==> config.mk <==
export PLATFORM = ihp-sg13g2
export DESIGN_NAME = cdb_arb_flat
export DESIGN_NICKNAME = d
export VERILOG_FILES = /design/src/rtl/cdb_arb_if.sv /design/src/rtl/cdb_arb.sv /design/src/flat_wrapper.sv
export SDC_FILE = /design/constraint.sdc
export NUM_CORES = 1
export LEC_CHECK = 0
export BUFFER_PORTS_ARGS = -buffer_cell sg13g2_buf_2
export CAP_MARGIN = 0
export CORE_ASPECT_RATIO = 1.2
export CORE_MARGIN = 22
export CORE_UTILIZATION = 55
export CTS_BUF_LIST = sg13g2_buf_2 sg13g2_buf_4 sg13g2_buf_8
export CTS_CLUSTER_DIAMETER = 50
export CTS_CLUSTER_SIZE = 7
export DETAILED_ROUTE_END_ITERATION = 10
export PLACE_DENSITY = 0.78
export SYNTH_ARGS = -nofsm -noshare
export SYNTH_HDL_FRONTEND = slang
export SYNTH_SLANG_ARGS = --single-unit
==> constraint.sdc <==
create_clock -name clk -period 2.6 [get_ports clk]
set_input_delay 0.26 -clock clk [delete_from_list [all_inputs] [get_ports clk]]
set_output_delay 0.26 -clock clk [all_outputs]
set_load 0.02 [all_outputs]
==> src/rtl/cdb_arb_if.sv <==
// Completion bus between the functional units and the CDB arbiter.
// master: functional-unit side (drives completions and flush)
// slave:  arbiter side (drives stalls, CDB broadcast and overflow flag)
// Tag and ROB index widths come from `PRF_IDX_W / `ROB_IDX_W.

`ifndef PRF_IDX_W
`define PRF_IDX_W 6
`endif
`ifndef ROB_IDX_W
`define ROB_IDX_W 5
`endif
`ifndef ZERO_REG
`define ZERO_REG {`PRF_IDX_W{1'b0}}
`endif

interface cdb_arb_if #(
  parameter int DATA_W = 64
);
  logic                  flush_i;
  logic                  alu_done_i;
  logic [`PRF_IDX_W-1:0] alu_tag_i;
  logic [DATA_W-1:0]     alu_value_i;
  logic [`ROB_IDX_W-1:0] alu_rob_idx_i;
  logic                  mult_done_i;
  logic [`PRF_IDX_W-1:0] mult_tag_i;
  logic [DATA_W-1:0]     mult_value_i;
  logic [`ROB_IDX_W-1:0] mult_rob_idx_i;
  logic                  alu_stall_o;
  logic                  mult_stall_o;
  logic                  cdb_vld_o;
  logic [`PRF_IDX_W-1:0] cdb_tag_o;
  logic [DATA_W-1:0]     cdb_value_o;
  logic [`ROB_IDX_W-1:0] cdb_rob_idx_o;
  logic                  ovf_err_o;

  modport master (
    output flush_i,
    output alu_done_i, alu_tag_i, alu_value_i, alu_rob_idx_i,
    output mult_done_i, mult_tag_i, mult_value_i, mult_rob_idx_i,
    input  alu_stall_o, mult_stall_o,
    input  cdb_vld_o, cdb_tag_o, cdb_value_o, cdb_rob_idx_o,
    input  ovf_err_o
  );

  modport slave (
    input  flush_i,
    input  alu_done_i, alu_tag_i, alu_value_i, alu_rob_idx_i,
    input  mult_done_i, mult_tag_i, mult_value_i, mult_rob_idx_i,
    output alu_stall_o, mult_stall_o,
    output cdb_vld_o, cdb_tag_o, cdb_value_o, cdb_rob_idx_o,
    output ovf_err_o
  );
endinterface

==> src/rtl/cdb_arb.sv <==
// cdb_arb: completion arbiter feeding the CDB, PRF write port and ROB done port.
// Each source (ALU = 0, multiplier = 1) has its own circular queue; one result
// per cycle is granted round-robin and registered onto the broadcast outputs.
// Optional feature macro: CDB_ARB_BYPASS_EN lets a completion arriving at an
// empty queue compete in the same cycle (1-cycle latency instead of 2).

`ifndef PRF_IDX_W
`define PRF_IDX_W 6
`endif
`ifndef ROB_IDX_W
`define ROB_IDX_W 5
`endif
`ifndef ZERO_REG
`define ZERO_REG {`PRF_IDX_W{1'b0}}
`endif

module cdb_arb #(
  parameter int QDEPTH = 4,
  parameter int DATA_W = 64
) (
  input  logic      clk,
  input  logic      rst,
  cdb_arb_if.slave  bus
);
  localparam int IDX_W = $clog2(QDEPTH);
  localparam int PTR_W = IDX_W + 1;
  localparam int TAG_W = `PRF_IDX_W;
  localparam int ROB_W = `ROB_IDX_W;

  typedef enum logic {SRC_ALU = 1'b0, SRC_MULT = 1'b1} src_e;

  typedef struct packed {
    logic [TAG_W-1:0]  tag;
    logic [DATA_W-1:0] value;
    logic [ROB_W-1:0]  rob;
  } entry_t;

  entry_t           mem     [2][QDEPTH];
  logic [PTR_W-1:0] rd_ptr  [2];
  logic [PTR_W-1:0] wr_ptr  [2];
  logic [PTR_W-1:0] count   [2];
  entry_t           in_ent  [2];
  entry_t           cand    [2];
  entry_t           win_ent;
  logic [1:0]       done;
  logic [1:0]       empty;
  logic [1:0]       full;
  logic [1:0]       cand_vld;
  logic [1:0]       granted;
  logic [1:0]       pop;
  logic [1:0]       push;
  logic [1:0]       drop;
  logic             grant;
  src_e             winner;
  src_e             rr_last;

  // Per-source queue status and arbitration candidates (queue head first, so
  // results from one source always leave in order)
  always_comb begin
    done      = {bus.mult_done_i, bus.alu_done_i};
    in_ent[0] = {bus.alu_tag_i, bus.alu_value_i, bus.alu_rob_idx_i};
    in_ent[1] = {bus.mult_tag_i, bus.mult_value_i, bus.mult_rob_idx_i};
    for (int s = 0; s < 2; s++) begin
      count[s] = wr_ptr[s] - rd_ptr[s];
      empty[s] = (count[s] == '0);
      full[s]  = (count[s] == PTR_W'(QDEPTH));
`ifdef CDB_ARB_BYPASS_EN
      cand_vld[s] = !empty[s] || done[s];
      cand[s]     = empty[s] ? in_ent[s] : mem[s][rd_ptr[s][IDX_W-1:0]];
`else
      cand_vld[s] = !empty[s];
      cand[s]     = mem[s][rd_ptr[s][IDX_W-1:0]];
`endif
    end
  end

  // Round-robin grant: on contention the source that did not win last time goes;
  // flush suppresses any grant so nothing stale reaches the CDB
  always_comb begin
    grant  = !bus.flush_i && (|cand_vld);
    winner = SRC_ALU;
    if (&cand_vld)
      winner = (rr_last == SRC_ALU) ? SRC_MULT : SRC_ALU;
    else if (cand_vld[1])
      winner = SRC_MULT;
    win_ent    = (winner == SRC_MULT) ? cand[1] : cand[0];
    granted[0] = grant && (winner == SRC_ALU);
    granted[1] = grant && (winner == SRC_MULT);
  end

  // Queue update decisions: a bypass-granted done is never also queued, and a
  // done at a full queue is only accepted when the head leaves the same cycle
  always_comb begin
    for (int s = 0; s < 2; s++) begin
      pop[s]  = granted[s] && !empty[s];
      push[s] = !bus.flush_i && done[s] && !(granted[s] && empty[s]) &&
                (!full[s] || pop[s]);
      drop[s] = !bus.flush_i && done[s] && full[s] && !pop[s];
    end
  end

  // Queue pointers; flush returns both queues to empty
  always_ff @(posedge clk or posedge rst) begin
    if (rst) begin
      for (int s = 0; s < 2; s++) begin
        rd_ptr[s] <= '0;
        wr_ptr[s] <= '0;
      end
    end else if (bus.flush_i) begin
      for (int s = 0; s < 2; s++) begin
        rd_ptr[s] <= '0;
        wr_ptr[s] <= '0;
      end
    end else begin
      for (int s = 0; s < 2; s++) begin
        if (pop[s])
          rd_ptr[s] <= rd_ptr[s] + PTR_W'(1);
        if (push[s])
          wr_ptr[s] <= wr_ptr[s] + PTR_W'(1);
      end
    end
  end

  // Queue storage; contents need no reset because the pointers gate validity
  always_ff @(posedge clk) begin
    for (int s = 0; s < 2; s++) begin
      if (push[s])
        mem[s][wr_ptr[s][IDX_W-1:0]] <= in_ent[s];
    end
  end

  // Registered broadcast, round-robin history and sticky overflow flag
  always_ff @(posedge clk or posedge rst) begin
    if (rst) begin
      bus.cdb_vld_o     <= 1'b0;
      bus.cdb_tag_o     <= `ZERO_REG;
      bus.cdb_value_o   <= '0;
      bus.cdb_rob_idx_o <= '0;
      bus.ovf_err_o     <= 1'b0;
      rr_last           <= SRC_ALU;
    end else begin
      bus.ovf_err_o <= bus.ovf_err_o | (|drop);
      if (grant) begin
        bus.cdb_vld_o     <= 1'b1;
        bus.cdb_tag_o     <= win_ent.tag;
        bus.cdb_value_o   <= win_ent.value;
        bus.cdb_rob_idx_o <= win_ent.rob;
        rr_last           <= winner;
      end else begin
        bus.cdb_vld_o     <= 1'b0;
        bus.cdb_tag_o     <= `ZERO_REG;
        bus.cdb_value_o   <= '0;
        bus.cdb_rob_idx_o <= '0;
      end
    end
  end

  assign bus.alu_stall_o  = full[0];
  assign bus.mult_stall_o = full[1];

endmodule

==> src/flat_wrapper.sv <==
// flat-port wrapper written by rule: the top's interface ports become plain ports
module cdb_arb_flat 
#(
  parameter int QDEPTH = 4,
  parameter int DATA_W = 64
)
  (clk, rst, bus_flush_i, bus_alu_done_i, bus_alu_tag_i, bus_alu_value_i, bus_alu_rob_idx_i, bus_mult_done_i, bus_mult_tag_i, bus_mult_value_i, bus_mult_rob_idx_i, bus_alu_stall_o, bus_mult_stall_o, bus_cdb_vld_o, bus_cdb_tag_o, bus_cdb_value_o, bus_cdb_rob_idx_o, bus_ovf_err_o);
  cdb_arb_if #(.DATA_W(DATA_W)) bus_i ();
  input  logic clk;
  input  logic rst;
  input wire logic [$bits(bus_i.flush_i)-1:0] bus_flush_i;
  input wire logic [$bits(bus_i.alu_done_i)-1:0] bus_alu_done_i;
  input wire logic [$bits(bus_i.alu_tag_i)-1:0] bus_alu_tag_i;
  input wire logic [$bits(bus_i.alu_value_i)-1:0] bus_alu_value_i;
  input wire logic [$bits(bus_i.alu_rob_idx_i)-1:0] bus_alu_rob_idx_i;
  input wire logic [$bits(bus_i.mult_done_i)-1:0] bus_mult_done_i;
  input wire logic [$bits(bus_i.mult_tag_i)-1:0] bus_mult_tag_i;
  input wire logic [$bits(bus_i.mult_value_i)-1:0] bus_mult_value_i;
  input wire logic [$bits(bus_i.mult_rob_idx_i)-1:0] bus_mult_rob_idx_i;
  output wire logic [$bits(bus_i.alu_stall_o)-1:0] bus_alu_stall_o;
  output wire logic [$bits(bus_i.mult_stall_o)-1:0] bus_mult_stall_o;
  output wire logic [$bits(bus_i.cdb_vld_o)-1:0] bus_cdb_vld_o;
  output wire logic [$bits(bus_i.cdb_tag_o)-1:0] bus_cdb_tag_o;
  output wire logic [$bits(bus_i.cdb_value_o)-1:0] bus_cdb_value_o;
  output wire logic [$bits(bus_i.cdb_rob_idx_o)-1:0] bus_cdb_rob_idx_o;
  output wire logic [$bits(bus_i.ovf_err_o)-1:0] bus_ovf_err_o;
  assign bus_i.flush_i = bus_flush_i;
  assign bus_i.alu_done_i = bus_alu_done_i;
  assign bus_i.alu_tag_i = bus_alu_tag_i;
  assign bus_i.alu_value_i = bus_alu_value_i;
  assign bus_i.alu_rob_idx_i = bus_alu_rob_idx_i;
  assign bus_i.mult_done_i = bus_mult_done_i;
  assign bus_i.mult_tag_i = bus_mult_tag_i;
  assign bus_i.mult_value_i = bus_mult_value_i;
  assign bus_i.mult_rob_idx_i = bus_mult_rob_idx_i;
  assign bus_alu_stall_o = bus_i.alu_stall_o;
  assign bus_mult_stall_o = bus_i.mult_stall_o;
  assign bus_cdb_vld_o = bus_i.cdb_vld_o;
  assign bus_cdb_tag_o = bus_i.cdb_tag_o;
  assign bus_cdb_value_o = bus_i.cdb_value_o;
  assign bus_cdb_rob_idx_o = bus_i.cdb_rob_idx_o;
  assign bus_ovf_err_o = bus_i.ovf_err_o;
  cdb_arb #(.QDEPTH(QDEPTH), .DATA_W(DATA_W)) u_core (.clk(clk), .rst(rst), .bus(bus_i));
endmodule
# Word-level counts from Yosys, hierarchy flattened
# Memory sizes are Yosys's and may differ from the RTL's.
# Index checks and enable logic that the tools add are counted.
# word_totals
ff_bits	90
ramBits	600
input_bits	155
out_inout_bits	79
wordCells	98
mem_count	1
# mem_list
name	words	word_bits	rd	rd_clocked_by_memory_dff	wr	line	rtl
u_core.mem	2	300	2	0	2	cdb_arb.sv:38	entry_t mem [2][QDEPTH];
# op_classes
n_addsub	6
order_cmp	6
n_eq_ne	2
muxes	28
n_bitwise	6
reduce_logical	39
# op_table
cell	n
300-bit two-way mux	2
75-bit two-way mux	7
75-bit binary-select mux with 2-bit select	2
75-bit demux with 2-bit select	2
64-bit two-way mux	1
1-bit logical AND	19
6-bit two-way mux	3
3-bit by 1-bit adder with 3-bit output, second input constant	4
3-bit greater-or-equal comparator, second input constant	4
3-bit two-way mux	4
2-bit inverter with 3-bit output	4
1-bit logical NOT	9
2-bit nonzero test	4
3-bit == test, second input constant	2
3-bit logical NOT	2
3-bit by 1-bit < comparator with 1-bit output, second input constant	2
1-bit two-way mux	6
3-bit subtractor	2
5-bit two-way mux	1
2-bit OR reduction	2
1-bit logical OR	2
2-bit AND reduction	1
1-bit inverter	1
1-bit bitwise OR	1

# Logic depth before layout (Yosys ltp)
# Gate-level depths: netlist of run 1.
# depth
ltp_word	13
ltp_mapped	11
depth_no_buf	5

# Worst setup path before layout of run 1
# OpenSTA, ideal clock, no wires.
# synth_timing
path_type	register to register
from	register u_core.wr_ptr[1] in the netlist's numbering
to	register u_core.wr_ptr[2] in the netlist's numbering
setup_time_ps	118
arrival_ps	1295
required_time_ps	2482
path_slack_ps	1187
path_stages_with_launch	11
path_buffers	5
synth_period_minus_slack_ps	1413
cell_sequence	dfrbpq_1 buf_2 xor2_1 nor3_2 nand3_1 buf_8 and4_1 buf_8 buf_16 buf_8 mux2_1
# synth_between
word_cells_on_any_way	21
cone_classes	add/sub (2); eq/ne (1); mux (4); reduce/logical (14)
# synth_lines
item	line	rtl
start: declaration	cdb_arb.sv:40	logic [PTR_W-1:0] wr_ptr [2];
start signal: indexed assignment	cdb_arb.sv:119	wr_ptr[s] <= wr_ptr[s] + PTR_W'(1);
3-bit subtractor	cdb_arb.sv:64	count[s] = wr_ptr[s] - rd_ptr[s];
3-bit == test	cdb_arb.sv:66	full[s] = (count[s] == PTR_W'(QDEPTH));
named net bus_mult_stall_o	flat_wrapper.sv:21	output wire logic [$bits(bus_i.mult_stall_o)-1:0] bus_mult_stall_o;
1-bit logical NOT	cdb_arb.sv:97	(!full[s] || pop[s]);
1-bit logical OR	cdb_arb.sv:97	
1-bit logical AND	cdb_arb.sv:96	push[s] = !bus.flush_i && done[s] && !(granted[s] && empty[s]) &&
2-bit nonzero test (no source line)	--	
# The timed path passes the listed nets, and every way through them passes these cells. The select of a mux whose other input is x is not followed.
# A chain may end at the register's enable or synchronous reset.

==> metrics, run 1 <==
vias in the first global route between 15000 and 20000; fmax between 0.4 and 0.5 GHz; slowest stage delay, CP about 0.56 ns; Design Area, Final 64300 um^2; grt total ovfl 0; first-pass GRT wire length between 100000 and 150000 um; CTS tree built; cell with the most instances after synthesis dfrbpq_1; reg2reg setup slack 0.39 ns; Synth top area share 0.604; Vias per Instance 5.88; Metal4 WL post-DR 962 um; reg2reg start u_core.rd_ptr[1]; measured slew at the worst slew-check pin 0.706 ns; # rows 92; HP Class in2reg; violations in the final reports fanout limit; H-tree Lvls 4; fin crit period 2.21 ns; worst setup path end u_core.mem[0][270]; power density cells 502 nW/um^2; Mapped Cells 1816; Crit Path Max Fanout 8; core area around 100000 um^2; number of max-fanout violations in the final report 1; n_diodes 0; synthesized area 55900 um^2; DP Worst Slack 0.315 ns; Ports 234; Post-CTS Setup Bufs 0; syn_area_per_cell 30.8 um^2; Synth Flop Type dfrbpq_1; CP required 2.87 ns; most instantiated cells after synthesis dfrbpq_1, mux2_1, mux4_1; DIE WIDTH roughly 340 um; # port buffers roughly 230; r2r endpoint u_core.mem[0][270]; Post-Route WL 99100 um; Tcrit/Tclk final 0.851; largest net degree at the start of global routing 17; Die Area 132000 um^2; Final Wtd Congestion 0.531; LEAKAGE 2760 nW; non-filler instance count after layout 2862; most crowded layer after global routing Metal2; layout cell share with drive strength beyond 1 0.146; initial antenna violation count 1; Layout Area Growth over Synthesis 15.0%; Worst setup SP type register; Rel. slew slack 0.718; number of max-cap violations 0; chip height 393 um; setup repair after global routing missed its margin no; total CTS buffers 121; Routed Antenna Nets 0; post-CTS resize count 0; critical path class reg2reg; per-cell routed wire length 34.6 um; post-synth cell types 31; Synth area leaders dfrbpq_1, mux2_1, mux4_1, buf_16, a21o_1; Post-Place Cells 2712; Metal3 Wirelength ~47000 um; setup TNS 0 ns; Metal3 Resource Use GR 0.168; hold_buf cts 0; critical-path cell list xnor2_1 > nand3_1 > and2_1 > nor4_2 > buf_4 > buf_2 > mux2_1; CTS root buffer buf_8; Synth area leader dfrbpq_1; worst r2r path cells 7; Setup-failing EPs final 0; Metal2 Routed Length 51500 um; drt initial violations between 500 and 600; 1st-pass router iterations 4; DRC violations left 0; largest family of logic cells by synthesized area multiplexers; clock sink count 690; Critical Path AT about 2.5 ns; compound-cell area share of the yosys netlist 0.0195; GR Metal4 Demand/Resource 0.000258; status complete, but fails checks; yosys warns 1; Slowest-stage cell, CP nor4_2; Worst VDD drop just over 5000 uV; Seq/Total Area, Yosys 0.604; post-synthesis simple-gate area fraction 0.0207; DP Area 61100 um^2; synthesis-stage register bit count 690; Initial Util 0.553; mux cell area share after synthesis 0.298; Setup crit end kind register; Tapcells 0; Critical Path Start u_core.rd_ptr[1]; Worst Skew 0.0101 ns; final hold violation count 0; final-report max-slew violation count 0; DP HPWL about 76000 um; buffers from clock root to sink, at most 3; GRT Total Usage 0.0981; grt Metal2 use 0.230; CTS clk-pin slew, worst paths around 0.030 ns; Final #Nets 2990; Skew-Pair Late Insertion Delay 0.40 ns; final worst slack 0.387 ns; XOR/XNOR Fraction of Synth Area 0.00337; via count 16834
## registers in the layout (all words and copies together) (netlist names)
name	count
u_core.bus.cdb_rob_idx_o	5
u_core.bus.cdb_tag_o	6
u_core.bus.cdb_value_o	64
u_core.bus.cdb_vld_o	1
u_core.bus.ovf_err_o	1
u_core.mem	600
u_core.rd_ptr	6
u_core.rr_last	1
u_core.wr_ptr	6
## cell families after synthesis
kind of cell,after synthesis
buffers and inverters,148
AND/OR/NAND/NOR,120
AO/OA/AOI/OAI,89
XOR/XNOR,13
other,1
multiplexers,755
flip-flops,690
## worst max-delay path: cells and delay by family, from the launching register on
family / cells / cell delay, ns
flops: 1 / 0.29
buf+inv: 2 / 0.56
simple gates: 3 / 0.90
xor+xnor: 1 / 0.14
mux: 1 / 0.20
## through the flow
step           total power [mW]  utilization  hold slack, ns
6_report                   32.3        0.636          0.0739
5_1_grt                    33.4        0.636         0.00101
4_1_cts                    32.4        0.636          0.0164
3_5_place_dp               25.9        0.604           0.294
3_3_place_gp               25.7        0.604           0.300
2_1_floorplan              24.2            -           0.298
## power by group
| group | total [mW] | internal (mW) | switching (mW) |
|---|---|---|---|
| clock | 6.46 | 3.74 | 2.72 |
| sequential | 19.7 | 18.6 | 1.08 |
| combinational | 6.10 | 3.66 | 2.44 |
| total | 32.3 | 26.0 | 6.24 |
## how the worst min path moves through the flow
stage               cells past startpoint                  from                    to  slack [ns]
CTS                                     2   bus_alu_value_i[30]    u_core.mem[0][110]        0.02
global placement                        2  u_core.bus.ovf_err_o  u_core.bus.ovf_err_o        0.30
detailed placement                      2  u_core.bus.ovf_err_o  u_core.bus.ovf_err_o        0.29
finish                                  2   bus_mult_value_i[0]    u_core.mem[0][380]        0.07
global route                            2      bus_alu_tag_i[0]    u_core.mem[0][294]       0.001
floorplan                               1    u_core.mem[0][215]    u_core.mem[0][215]        0.30
## layout make-up
type / count / area [um^2]
fillers: 4491 / 36800
multi-input cells: 977 / 19100
flip-flops and latches: 690 / 33800
clock buffers: 132 / 3110
repair buffers: 436 / 3750
inverters: 9 / 49.0
tie cells: 600 / 4350
clock inverters: 18 / 116
## placed cells by master, fill, tap and decap left out
cell	netlist	routed
xnor2_1	9	9
a21o_1	76	76
buf_2	18	259
and2_1	76	76
a221oi_1	1	1
buf_1	35	163
and3_1	3	3
buf_4	29	12
nand2_1	2	2
mux4_1	150	150
nor2_2	1	1
or2_1	1	1
nand4_1	3	3
nor3_1	1	1
inv_4	0	2
dfrbpq_1	690	690
a21oi_1	8	8
nor2_1	9	9
nor4_2	4	4
and4_1	1	1
inv_1	9	21
xor2_1	4	4
o21ai_1	4	4
inv_2	0	4
nand3_1	6	6
buf_8	22	134
mux2_1	605	605
nor3_2	1	1
or3_1	2	2
nand2b_1	5	5
tiehi	1	600
nor2b_1	5	5
## layer usage
| layer | up-vias | part of all wire |
|---|---|---|
| Metal1 | 8866 | - |
| Metal2 | 7825 | 0.52 |
| Metal3 | 137 | 0.47 |
| Metal4 | 6 | 0.0097 |
| Metal5 | - | 0.00035 |
No activity file was read; power rests on OpenSTA's default activity.
==> inputs of run 2 (changes only) <==
--- a/config.mk
+++ b/config.mk
@@ -5,7 +5,8 @@
 export SDC_FILE = /design/constraint.sdc
 export NUM_CORES = 1
 export LEC_CHECK = 0
-export BUFFER_PORTS_ARGS = -buffer_cell sg13g2_buf_2
+export ABC_CLOCK_PERIOD_IN_PS = 2600
+export BUFFER_PORTS_ARGS = -buffer_cell sg13g2_buf_4
 export CAP_MARGIN = 0
 export CORE_ASPECT_RATIO = 1.2
 export CORE_MARGIN = 22
==> metrics, run 2 (synthesis gave the netlist of run 1 again) <==
CTS clk-pin slew, worst paths 0.03 ns (about the same); Reg power frac 0.605 (-0.006); per-cell routed wire length 34.3 um (-1.1%); # port buffers 233 (unchanged); number of max-fanout violations in the final report 1 (unchanged); first-pass GRT wire length 151000 um (+1.5%); r2r endpoint u_core.mem[0][189]; reg2reg setup slack 0.48 ns (+0.09 ns); core area 101000 um^2 (unchanged); worst hold path startpoint bus_mult_done_i; Buf/Inv on CP 2 (unchanged); chip height 393 um (unchanged); Worst Skew 0.00963 ns (-0.000519 ns); internal cell power 26.3 mW (+1.1%); grt total ovfl 0 (unchanged); power density cells 491 nW/um^2 (-2.0%); largest net degree at the start of global routing 17 (unchanged); DRC violations left 0 (unchanged); reg2reg start u_core.wr_ptr[1]; most common cell after layout, fill and taps aside dfrbpq_1; Skew-Pair Late Insertion Delay 0.40 ns (about the same); initial antenna violation count 0 (-1); critical-path cell list xnor2_1 > nand3_1 > and2_1 > nor4_2 > buf_4 > buf_1 > mux2_1; CTS tree built; Slowest-stage cell, CP nor4_2; Largest delay share family, worst path simple AND/OR/NAND/NOR gates; buffers from clock root to sink, at most 3 (unchanged); slowest stage delay, CP 0.52 ns (-0.04 ns); critical path class reg2reg; Comb pwr share 0.198 (+0.009); setup repair after global routing missed its margin no; Post-Place Cells 2716 (+0.15%); layout cell share with drive strength beyond 1 0.140 (-0.00549); setup TNS 0 ns (unchanged); Rel. slew slack 0.738 (+0.0194); Clock Power Share 0.198 (-0.002); Critical Path AT 2.40 ns (-0.09 ns); drt initial violations 621 (+7.1%); DP HPWL 76500 um (+1.0%); via count 16922 (+0.52%); Final Wtd Congestion 0.533 (+0.30%); HP Class in2reg; LEAKAGE 2680 nW (-2.9%); Worst VDD drop 12000 uV (+130%); Largest register FFs 600 (unchanged); worst r2r path cells 7 (unchanged); worst hold path endpoint u_core.wr_ptr[0]; CTS root buffer buf_8; hold depth 3 (+1); Routed Antenna Nets 0 (unchanged); Initial Util 0.553 (unchanged); vias in the first global route 19302 (+1.0%); status complete, but fails checks; total CTS buffers 121 (unchanged); sw power 6.30 mW (+1.0%); Switching Fraction 0.193 (about the same); Crit Path Max Fanout 7 (-1); GRT Total Usage 0.0994 (+0.00126); Post-Route WL 99900 um (+0.79%); number of max-cap violations 0 (unchanged); Setup-failing EPs final 0 (unchanged); n_diodes 0 (unchanged); H-tree Lvls 4 (unchanged); # rows 92 (unchanged); Vias per Instance 5.80 (-1.4%); Layout Area Growth over Synthesis 18.7%; final hold violation count 0 (unchanged); Ports 234 (unchanged); commonest non-fill, non-tap cells in the layout dfrbpq_1, mux2_1, tiehi; Setup crit end kind register; Final #Nets 3048 (+1.9%); Tapcells 0 (unchanged); non-filler instance count after layout 2917 (+1.9%); CP required 2.88 ns (about the same); final-report max-slew violation count 0 (unchanged); Tcrit/Tclk final 0.816 (-0.0355); fin crit period 2.12 ns (-0.0923 ns); 1st-pass router iterations 4 (unchanged); violations in the final reports fanout limit; Die Area 132000 um^2 (unchanged); fmax 0.472 GHz (+4.4%); clock sink count 690 (unchanged); measured slew at the worst slew-check pin 0.658 ns (-0.0486 ns); DIE WIDTH 335 um (unchanged); Worst setup SP type register
[run 2: cell types whose count changed in the layout (fill, tap and decap cells not counted), sizes merged]
cell,delta
dlygate4sd3,+54
buf,+3
inv,-2
[run 2: how the worst max path moves through the flow]
stage,start,to,slack (ns),cells after the start
finish,u_core.wr_ptr[1],u_core.mem[0][189],0.48,7
detailed placement,u_core.wr_ptr[1],u_core.mem[0][182],0.46,7
CTS,u_core.wr_ptr[1],u_core.mem[0][180],0.43,7
global placement,u_core.wr_ptr[1],u_core.mem[0][186],0.48,7
global route,u_core.wr_ptr[1],u_core.mem[0][182],0.30,7
floorplan,rst,u_core.bus.cdb_rob_idx_o[0],0.58,1
[run 2: worst min-delay path: cells and delay by family]
| family | cells | cell delay, ns |
|---|---|---|
| AOI/OAI and AO/OA | 1 | 0.05 |
| buffers and inverters | 1 | 0.06 |
| and+or+nand+nor | 1 | 0.04 |
[run 2: layer usage]
layer | routed length (um) | global-route usage | up-vias
Metal5 | 2 | 0 | -
Metal4 | 638 | 0 | 2
Metal3 | 46500 | 0.169 | 99
Metal2 | 52700 | 0.235 | 7834
Metal1 | - | - | 8987
[run 2: per-stage QoR]
stage	hold slack [ns]	setup WS [ns]	instance area, um^2	utilization	power, mW
after global placement	0.300	0.483	62300	0.616	26.1
after global routing	0.00155	0.304	66400	0.656	33.8
final	0.0619	0.479	66400	0.656	32.6
after detailed placement	0.301	0.457	62300	0.616	26.3
after floorplan	0.298	0.577	60300	-	24.2
after CTS	0.00609	0.426	65500	0.648	32.7
[run 2: layout make-up]
class / instances / area [um^2]
clock inverters: 16 / 112
repair buffers: 494 / 5860
clock buffers: 131 / 3090
fillers: 4383 / 34800
tie cells: 600 / 4350
flip-flops and latches: 690 / 33800
multi-input cells: 977 / 19100
inverters: 9 / 49.0
[run 2: power by group through the flow]
stage / Clock (mW) / Sequential (mW) / Combinational (mW)
2_1_floorplan: 0 / 19.7 / 4.51
3_3_place_gp: 0 / 19.8 / 6.31
3_5_place_dp: 0 / 19.9 / 6.41
4_1_cts: 6.50 / 19.7 / 6.47
5_1_grt: 6.89 / 20.0 / 6.94
6_report: 6.46 / 19.7 / 6.45
[run 2: what timing repair did]
item | 4_1_cts | 5_1_grt
setup buffers | 0 | 0
endpoints found under the hold margin | 0 | 161
hold buffers | 0 | 54
gates resized for setup | 0 | 0
